===== src/rtl/instr_fetch.sv =====
`default_nettype none
// ============================================================================
// Module   : instr_fetch
// Purpose  : Instruction fetch unit: requests words from instruction memory,
//            holds them in IR until retired, follows branches, stops on halt.
// Revision : 1.0
// ============================================================================
module instr_fetch #(
   parameter int                 ADDR_W   = 16,
   parameter logic [ADDR_W-1:0]  RESET_PC = '0
) (
   input  logic              clk,
   input  logic              rst_f,
   input  logic              next,
   input  logic              br_taken,
   input  logic [ADDR_W-1:0] br_addr,
   output logic              mem_req,
   output logic [ADDR_W-1:0] mem_addr,
   input  logic              mem_ack,
   input  logic [31:0]       mem_data,
   output logic [31:0]       ir,
   output logic              ir_valid,
   output logic [ADDR_W-1:0] pc,
   output logic              halted,
   output logic [15:0]       instr_cnt
);

   localparam logic [3:0] c_HALT_OP = 4'hF;

   typedef enum logic [1:0] {
      IDLE  = 2'd0,
      FETCH = 2'd1,
      HOLD  = 2'd2,
      HALT  = 2'd3
   } state_t;

   state_t            r_state;
   logic [ADDR_W-1:0] r_fetch_addr;

   // The fetch address register drives memory directly, so it is stable
   // for as long as the request is held.
   assign mem_addr = r_fetch_addr;

   always_ff @(posedge clk) begin
      if (rst_f) begin
         r_state      <= IDLE;
         r_fetch_addr <= RESET_PC;
         ir           <= '0;
         ir_valid     <= 1'b0;
         pc           <= RESET_PC;
         mem_req      <= 1'b0;
         halted       <= 1'b0;
         instr_cnt    <= '0;
      end else begin
         case (r_state)
            IDLE: begin
               r_state <= FETCH;
               mem_req <= 1'b1;
            end
            FETCH: begin
               if (mem_ack) begin
                  ir           <= mem_data;
                  pc           <= r_fetch_addr;
                  r_fetch_addr <= r_fetch_addr + ADDR_W'(1);
                  ir_valid     <= 1'b1;
                  mem_req      <= 1'b0;
                  if (instr_cnt != 16'hFFFF)
                     instr_cnt <= instr_cnt + 16'd1;
                  if (mem_data[31:28] == c_HALT_OP) begin
                     r_state <= HALT;
                     halted  <= 1'b1;
                  end else begin
                     r_state <= HOLD;
                  end
               end
            end
            HOLD: begin
               if (next) begin
                  ir_valid <= 1'b0;
                  mem_req  <= 1'b1;
                  r_state  <= FETCH;
                  if (br_taken)
                     r_fetch_addr <= br_addr;
               end
            end
            HALT: begin
               r_state <= HALT;
            end
            default: begin
               r_state <= IDLE;
               mem_req <= 1'b0;
            end
         endcase
      end
   end

endmodule
`default_nettype wire


===== config.mk =====
export PLATFORM = asap7
export DESIGN_NAME = instr_fetch
export DESIGN_NICKNAME = d
export VERILOG_FILES = /design/src/rtl/instr_fetch.sv
export SDC_FILE = /design/constraint.sdc
export NUM_CORES = 1
export LEC_CHECK = 0
export ABC_AREA = 1
export BUFFER_PORTS_ARGS = -buffer_cell BUFx4_ASAP7_75t_R
export CORE_ASPECT_RATIO = 0.6
export CORE_UTILIZATION = 38
export CORNER = TC
export CTS_CLUSTER_DIAMETER = 10
export CTS_CLUSTER_SIZE = 8
export DETAILED_ROUTE_END_ITERATION = 7
export PLACE_DENSITY_LB_ADDON = 0.25
export SYNTH_ARGS = -nofsm -noshare
export SYNTH_HDL_FRONTEND = slang
export SYNTH_SLANG_ARGS = --single-unit

===== constraint.sdc =====
# times in ps, capacitances in fF
create_clock -name clk -period 673 [get_ports clk]
set_input_delay 67.3 -clock clk [delete_from_list [all_inputs] [get_ports clk]]
set_output_delay 67.3 -clock clk [all_outputs]
set_load 2 [all_outputs]

==> results of run 1 <==
-- where the power goes --
| part | internal [mW] | switching [mW] | total, mW |
|---|---|---|---|
| combinational | 0.0425 | 0.0391 | 0.0817 |
| sequential | 0.163 | 0.00471 | 0.167 |
| clock | 0.0588 | 0.0583 | 0.117 |
-- state kept, by name, indices dropped and copies added, names as in the netlist --
signal,count
mem_addr,16
instr_cnt,16
pc,16
mem_req,1
ir_valid,1
ir,32
r_state,2
halted,1
-- final cells by class --
class	instances	area [um2]	area share, %
clock buffer	12	1.87	2.36
tap	72	2.10	2.65
inverter	96	4.34	5.49
sequential	85	24.8	31.3
multi-input combinational	313	31.7	40.0
timing repair buffer	138	14.0	17.7
clock inverter	4	0.408	0.515
-- Yosys cell counts --
library cell	number	share of area (%)
INVx2	2	0.19
AND3x1	9	1.3
OR4x1	1	0.16
OA211x2	1	0.19
NAND3x1	1	0.25
INVx3	2	0.23
OA21x2	110	18
XOR2x2	4	1.0
AOI21x1	32	5.9
OAI22x1	2	0.46
AO21x1	18	2.5
AND2x2	14	1.9
AOI211x1	1	0.28
OAI21x1	21	3.9
INVx1	91	6.3
NOR2x2	3	0.69
BUFx6f	4	0.93
NAND2x1	46	6.4
DFFHQNx1	85	39
NAND2x2	3	0.69
NOR2x1	39	5.4
OR3x1	5	0.69
BUFx2	22	2.5
NOR3x1	2	0.51
AND4x1	1	0.16
INVx4	1	0.14
-- layer usage --
layer	up-vias	part of all wire, %
M1	1897	-
M2	2475	45
M3	251	40
M4	84	11
M5	0	4.0
M6	0	0
M7	-	0
-- worst max-delay path, stage by stage (launching register included) --
cell,delay (ps)
DFFHQNx1,84
NOR2x1,67
INVx1,32
NOR2x1,17
AOI21x1,90
INVx3,49
OR3x1,42
AOI21x1,13
-- logic make-up after synthesis --
kind of cell	synth area share (%)
AND/OR/NAND/NOR	18.2
AO/OA/AOI/OAI	31.1
XOR/XNOR	1.02
flip-flops	39.4
buffers and inverters	10.4
-- metrics by stage --
| step | instance area (um2) | instances | power [mW] | setup slack, ps | util [%] |
|---|---|---|---|---|---|
| after global placement | 76.9 | 704 | 0.256 | 268 | 47.7 |
| after floorplan | 63.0 | 520 | 0.230 | 405 | - |
| final | 79.2 | 720 | 0.366 | 256 | 49.1 |
| after global routing | 79.2 | 720 | 0.377 | 242 | 49.1 |
| after detailed placement | 76.9 | 704 | 0.256 | 261 | 47.7 |
| after CTS | 79.2 | 720 | 0.369 | 260 | 49.1 |
-- final timing paths --
kind            startpoint       endpoint  slack, ps
max             r_state[1]    mem_addr[4]        256
min           mem_data[17]         ir[17]         27
max reg2reg     r_state[1]    mem_addr[4]        256
min reg2reg  instr_cnt[15]  instr_cnt[15]         58
-- cells in the final DEF, fill, tap and decap left out, drive strengths merged --
master / count
AO21: 18
BUF: 150
NAND2: 49
NOR3: 2
AND4: 1
OR3: 5
NAND3: 1
OAI22: 2
XOR2: 4
OAI21: 21
OA211: 1
OA21: 110
NOR2: 42
INV: 100
AOI21: 32
AND3: 9
AND2: 14
OR4: 1
AOI211: 1
DFFHQN: 85
==> flow_metrics.py, run 1 <==
metrics = {
    "status": {
        "status": "complete, no violations",
    },
    "floorplan": {
        "die-area_um2": 223,
        "pin_count": 136,
        "die_height_um": 12.0,
        "core_area_um2": 161,
        "die_x_um": 18.6,
        "core.rowCount": 36,
        "initial_core_util_pct": 39.1,
    },
    "sta": {
        "setup_tns_ps": 0,
        "worstMarginPinSlew_ps": 202,
        "rsz0062_at_grt": "false",
        "skew_ps": 4.52,
        "whs_ps": 26.8,
        "period_share_pct": 61.9,
        "slew_headroom_pct": 37.0,
        "final_hold_viol_count": 0,
        "setup_viol_count_final": 0,
        "timing.fmax_mhz": 2400,
        "min_period_ps": 417,
        "finalMaxSlewViolations": 0,
    },
    "route": {
        "dr_wl_m4_um": 150,
        "drt-m2-wl_um": 639,
        "vias": 4707,
        "wl_per_cell_um": 1.98,
        "viasPerCell": 6.54,
        "drtIter0Drc": 18,
        "first_pass_iters": 3,
        "routed_wl_um": 1420,
        "drc": 0,
        "wl_m3_um": 575,
        "antenna_left": 0,
    },
    "synth": {
        "syn_nets": 573,
        "synth_seq_cells": 85,
        "netlist_area_um2": 63.0,
        "syn_avg_cell_area_um2": 0.121,
        "synth_cell_types": 26,
        "yosysWarningCount": 1,
        "synthCells": 520,
        "seq_area_frac_synth_pct": 39.4,
    },
    "setup_path": {
        "critPathRequiredTime_ps": 724,
        "crit_arrival_ps": 468,
        "cp_max_fo": 23,
        "critPathLaunchType": "register",
        "worstRegToRegCells": 7,
        "crit_type": "reg -> reg",
        "endpoint_kind": "register",
    },
    "clocking": {
        "cts-hold-fix-buffers": 0,
        "clk_pin_slew_worst_paths_ps": 30,
        "cts_tree": "built",
        "post-cts-setup-buffers": 0,
        "h-tree-depth": 3,
        "ctsResizeCount": 0,
        "clock_latency_ps": 66,
        "cts.path.max_buffers": 2,
        "root_buffer": "BUFx4",
        "cts_sinks": 85,
        "cts_buffers": 9,
    },
    "flow_run": {
        "max-cap-violations": 0,
    },
    "finish": {
        "drive_above_1_share_pct": 45.5,
        "num_antenna_cells": 0,
        "num-fill-cells": 884,
        "final_nets": 696,
        "area_growth_pct": 25.8,
    },
    "global_routing": {
        "grt-ovfl-total": 0,
        "grtUsagem4_pct": 4.00,
        "grtUsageTotal_pct": 7.77,
        "grt_pass1_wl_um": 2230,
        "grt_max_degree": 54,
        "grt_pass1_vias": 4522,
        "m2_usage_pct": 19.1,
        "grt-busiest-layer": "M2",
        "grtUsagem3_pct": 13.1,
    },
    "power": {
        "power_density_nw_per_um2": 4620,
        "peakVddDrop_v": 0.00180,
        "leakage_nw": 81.9,
    },
    "place": {
        "portBuffers": 135,
        "place_congestion": 0.564,
        "post-dp-hpwl_um": 1050,
    },
    "worst_hold_path": {
        "min_path_cells": 2,
        "hp-class": "in -> reg",
    },
}
No activity file was read; power rests on OpenSTA's default activity.
==> run 2: changes to the inputs <==
==> constraint.sdc (replaced) <==
# times in ps, capacitances in fF
create_clock -name clk -period 435 [get_ports clk]
set_input_delay 43.5 -clock clk [delete_from_list [all_inputs] [get_ports clk]]
set_output_delay 43.5 -clock clk [all_outputs]
set_load 2 [all_outputs]
==> flow_metrics.py, run 2 (synthesis gave the netlist of run 1 again) <==
metrics = {
    "sta": {
        "final_hold_viol_count": 0,
        "slew_headroom_pct": 54.0,
        "worstMarginPinSlew_ps": 147,
        "min_period_ps": 344,
        "timing.fmax_mhz": 2900,
        "rsz0062_at_grt": "false",
        "setup_viol_count_final": 0,
        "setup_tns_ps": 0,
        "finalMaxSlewViolations": 0,
        "period_share_pct": 79.2,
        "whs_ps": 4.10,
        "skew_ps": 4.61,
    },
    "route": {
        "first_pass_iters": 2,
        "drtIter0Drc": 47,
        "drc": 0,
        "routed_wl_um": 1450,
        "vias": 4858,
        "viasPerCell": 6.57,
        "wl_per_cell_um": 1.97,
        "antenna_left": 0,
    },
    "power": {
        "p_clk_share_pct": 31.7,
        "comb_power_share_pct": 22.8,
        "internal_power_mw": 0.411,
        "peakVddDrop_v": 0.00226,
        "leakage_nw": 83.6,
        "power_density_nw_per_um2": 7050,
        "p_sw_share_pct": 27.8,
        "p_seq_share_pct": 45.5,
        "switching_power_mw": 0.158,
    },
    "global_routing": {
        "grtUsagem4_pct": 4.07,
        "grtUsagem3_pct": 13.2,
        "grt-busiest-layer": "M2",
        "grt_pass1_wl_um": 2270,
        "grtUsageTotal_pct": 7.89,
        "grt_max_degree": 53,
        "grt_pass1_vias": 4643,
        "m2_usage_pct": 19.5,
        "grt-ovfl-total": 0,
    },
    "place": {
        "portBuffers": 135,
        "place_congestion": 0.557,
        "post-dp-hpwl_um": 1070,
    },
    "finish": {
        "multi_input_area_um2": 31.7,
        "num_antenna_cells": 0,
        "final_nets": 715,
        "layout_common_cells": "BUFx4, OA21x2, INVx1, DFFHQNx1, NAND2x1",
        "register_area_um2": 24.8,
        "largest_register_ffs": 32,
        "area_growth_pct": 28.2,
        "num-fill-cells": 874,
        "regMostFlops": "ir",
        "drive_above_1_share_pct": 47.1,
        "mostFrequentLayoutCell": "BUFx4",
    },
    "setup_path": {
        "critPathRequiredTime_ps": 486,
        "crit_type": "reg -> reg",
        "critPathLaunchType": "register",
        "setup.worst_path.start": "r_state[1]",
        "crit_arrival_ps": 395,
        "cp_max_fo": 23,
        "rr_startpoint": "r_state[1]",
        "endpoint_kind": "register",
    },
    "clocking": {
        "clock_latency_ps": 66,
        "root_buffer": "BUFx4",
        "h-tree-depth": 3,
        "cts_sinks": 85,
        "cts_tree": "built",
        "clk_pin_slew_worst_paths_ps": 28,
        "cts_buffers": 9,
        "post-cts-setup-buffers": 0,
        "cts.path.max_buffers": 2,
    },
    "status": {
        "status": "complete, no violations",
    },
    "worst_hold_path": {
        "min_from": "mem_data[11]",
        "hp-class": "in -> reg",
    },
    "floorplan": {
        "initial_core_util_pct": 39.1,
        "die-area_um2": 223,
        "pin_count": 136,
        "die_height_um": 12.0,
        "core_area_um2": 161,
        "core.rowCount": 36,
        "die_x_um": 18.6,
    },
    "flow_run": {
        "max-cap-violations": 0,
    },
}
[run 2: power groups by stage]
stage	logic (mW)	registers (mW)	clock network, mW
floorplan	0.0873	0.268	0
global placement	0.127	0.269	0
detailed placement	0.128	0.269	0
CTS	0.128	0.259	0.182
global route	0.136	0.260	0.189
finish	0.130	0.259	0.181
[run 2: cell type report]
type	count	share of cell area [%]
Clock buffer	12	2.31
Sequential cell	85	30.7
Clock inverter	4	0.506
Tap cell	72	2.60
Inverter	96	5.38
Multi-Input combinational cell	313	39.2
Timing Repair Buffer	157	19.3
[run 2: path summary, 6_finish.rpt]
check	cells after the start	to	slack (ps)
max	8	mem_addr[4]	91
min reg2reg	1	instr_cnt[12]	58
max reg2reg	8	mem_addr[4]	91
min	2	ir[11]	4
[run 2: timing repair]
action                    in CTS  in global routing
gates resized for setup        0                  0
hold buffers                   0                 18
hold endpoints to repair       0                 18
[run 2: metal layers]
metal | wire [um] | part of all wire [%] | vias up
M1 | - | - | 1935
M2 | 618 | 43 | 2543
M3 | 602 | 41 | 297
M4 | 171 | 12 | 83
M5 | 61 | 4.2 | 0
M6 | 0 | 0 | 0
M7 | 0 | 0 | -
[run 2: critical path, stage by stage (launching register included)]
cell and delay, ps:
DFFHQNx1 84, NOR2x1 67, INVx1 33, NOR2x1 18
AOI21x1 16, BUFx6f 35, INVx3 24, OR3x1 35
AOI21x1 12
[run 2: stage by stage]
stage	cell area (um2)	cells	worst slack [ps]	utilization [%]	power, mW
2_1_floorplan	63.0	520	167	-	0.355
3_3_place_gp	77.1	705	102	47.9	0.396
3_5_place_dp	77.1	705	96.3	47.9	0.397
4_1_cts	79.4	721	93.4	49.3	0.570
5_1_grt	80.7	739	76.3	50.1	0.585
6_report	80.7	739	90.6	50.1	0.569
==> run 3: changes to the inputs <==
==> constraint.sdc (replaced) <==
# times in ps, capacitances in fF
create_clock -name clk -period 285 [get_ports clk]
set_input_delay 28.5 -clock clk [delete_from_list [all_inputs] [get_ports clk]]
set_output_delay 28.5 -clock clk [all_outputs]
set_load 2 [all_outputs]
==> flow_metrics.py, run 3 (synthesis gave the netlist of run 1 again) <==
metrics = {
    "status": {
        "status": "complete, no violations",
    },
    "setup_path": {
        "rrSetupSlack_ps": 12,
        "cp_max_fo": 23,
        "path_cells": "INVx3, NAND2x2, NOR2x2, INVx4, AOI21x1, BUFx6f, INVx4, OR3x1, AOI21x1",
        "cpPeakStageDelay_ps": 64,
        "crit_type": "reg -> reg",
        "critPathLaunchType": "register",
        "crit_buf_inv": 4,
        "endpoint_kind": "register",
        "crit_slowest_cell": "DFFHQNx1",
        "worstRegToRegCells": 9,
        "crit_arrival_ps": 324,
        "critPathRequiredTime_ps": 337,
        "rr_startpoint": "r_state[0]",
        "reg2reg_to": "mem_addr[4]",
        "cp_top_family": "buffers and inverters",
    },
    "worst_hold_path": {
        "hp-class": "in -> reg",
        "hold_end": "mem_addr[4]",
        "min_from": "br_addr[4]",
        "min_path_cells": 4,
    },
    "route": {
        "drc": 0,
        "viasPerCell": 6.44,
        "vias": 4972,
        "wl_per_cell_um": 1.89,
        "antenna_left": 0,
        "first_pass_iters": 4,
        "routed_wl_um": 1460,
        "drtIter0Drc": 48,
    },
    "place": {
        "place_area_um2": 78.1,
        "place_congestion": 0.565,
        "pre_cts_ws_ps": 8.89,
        "post-dp-hpwl_um": 1090,
        "portBuffers": 135,
    },
    "clocking": {
        "cts_sinks": 85,
        "clock_latency_ps": 66,
        "root_buffer": "BUFx4",
        "clk_pin_slew_worst_paths_ps": 29,
        "cts.path.max_buffers": 2,
        "cts_buffers": 9,
        "cts_tree": "built",
        "h-tree-depth": 3,
    },
    "global_routing": {
        "grt-ovfl-total": 0,
        "grt_max_degree": 35,
        "grtUsageTotal_pct": 7.95,
        "grt_pass1_vias": 4852,
        "grt_pass1_wl_um": 2320,
    },
    "finish": {
        "area_growth_pct": 33.5,
        "regMostFlops": "ir",
        "drive_above_1_share_pct": 49.7,
        "final_nets": 748,
        "mostFrequentLayoutCell": "BUFx4",
        "postLayoutCellArea_um2": 84.0,
        "layout_common_cells": "BUFx4, OA21x2, INVx1, DFFHQNx1, NAND2x1",
        "largest_register_ffs": 32,
        "num_antenna_cells": 0,
    },
    "power": {
        "power_density_nw_per_um2": 10900,
        "leakage_nw": 87.9,
        "finalPower_mw": 0.912,
        "peakVddDrop_v": 0.00545,
    },
    "sta": {
        "min_period_ps": 273,
        "period_share_pct": 95.7,
        "whs_ps": 4.33,
        "rsz0062_at_grt": "false",
        "slew_headroom_pct": 70.5,
        "skew_ps": 4.59,
        "setup_viol_count_final": 0,
        "finalMaxSlewViolations": 0,
        "setup_tns_ps": 0,
        "worstMarginPinSlew_ps": 94.3,
        "timing.fmax_mhz": 3670,
        "final_hold_viol_count": 0,
        "worst_slack_ps": 12.2,
    },
    "floorplan": {
        "core.rowCount": 36,
        "die-area_um2": 223,
        "initial_core_util_pct": 39.1,
        "core_area_um2": 161,
        "pin_count": 136,
        "die_height_um": 12.0,
        "die_x_um": 18.6,
    },
    "flow_run": {
        "max-cap-violations": 0,
    },
}
## run 3: how the worst max path moves through the flow
stage,cells after the start,end,start
4_1_cts,8,mem_addr[4],r_state[1]
3_3_place_gp,8,mem_addr[4],r_state[1]
6_report,9,mem_addr[4],r_state[0]
2_1_floorplan,8,mem_addr[2],r_state[0]
3_5_place_dp,8,mem_addr[4],r_state[1]
5_1_grt,8,instr_cnt[0],instr_cnt[0]
## run 3: metal layers
metal  GRT usage [%]  routed length, um
M3              14.4                631
M6                 0                  0
M7                 0                  0
M5              2.45                 61
M4              3.95                157
M2              18.4                606
## run 3: where the power goes
group | leakage (nW) | internal, mW | switching [mW] | total, mW
clock | 3.66 | 0.171 | 0.135 | 0.307
sequential | 18.9 | 0.384 | 0.0103 | 0.394
combinational | 65.4 | 0.114 | 0.0974 | 0.211
## run 3: worst reg2reg max path, delay by kind of cell (launching register included)
family / cells / stage delay (ps)
AOI/OAI and AO/OA: 2 / 29
buffers and inverters: 4 / 93
DFF: 1 / 64
and+or+nand+nor: 3 / 74
## run 3: final cells by class
class	count	area, um2
Fill cell	896	77.1
Multi-Input combinational cell	313	31.7
Sequential cell	85	24.8
Timing Repair Buffer	190	18.3
Inverter	96	4.37
Clock buffer	13	2.30
Tap cell	72	2.10
Clock inverter	3	0.510
## run 3: through the flow
step / cells / utilization (%)
6_report: 772 / 52.1
5_1_grt: 772 / 52.1
4_1_cts: 767 / 51.9
3_5_place_dp: 715 / 48.5
3_3_place_gp: 715 / 48.5
2_1_floorplan: 520 / -
## run 3: what timing repair did
action                     in CTS  in global routing
hold buffers                   36                  0
setup endpoints to repair       0                  3
resized for setup               0                  2
setup buffers                   0                  5
hold endpoints to repair       37                  0
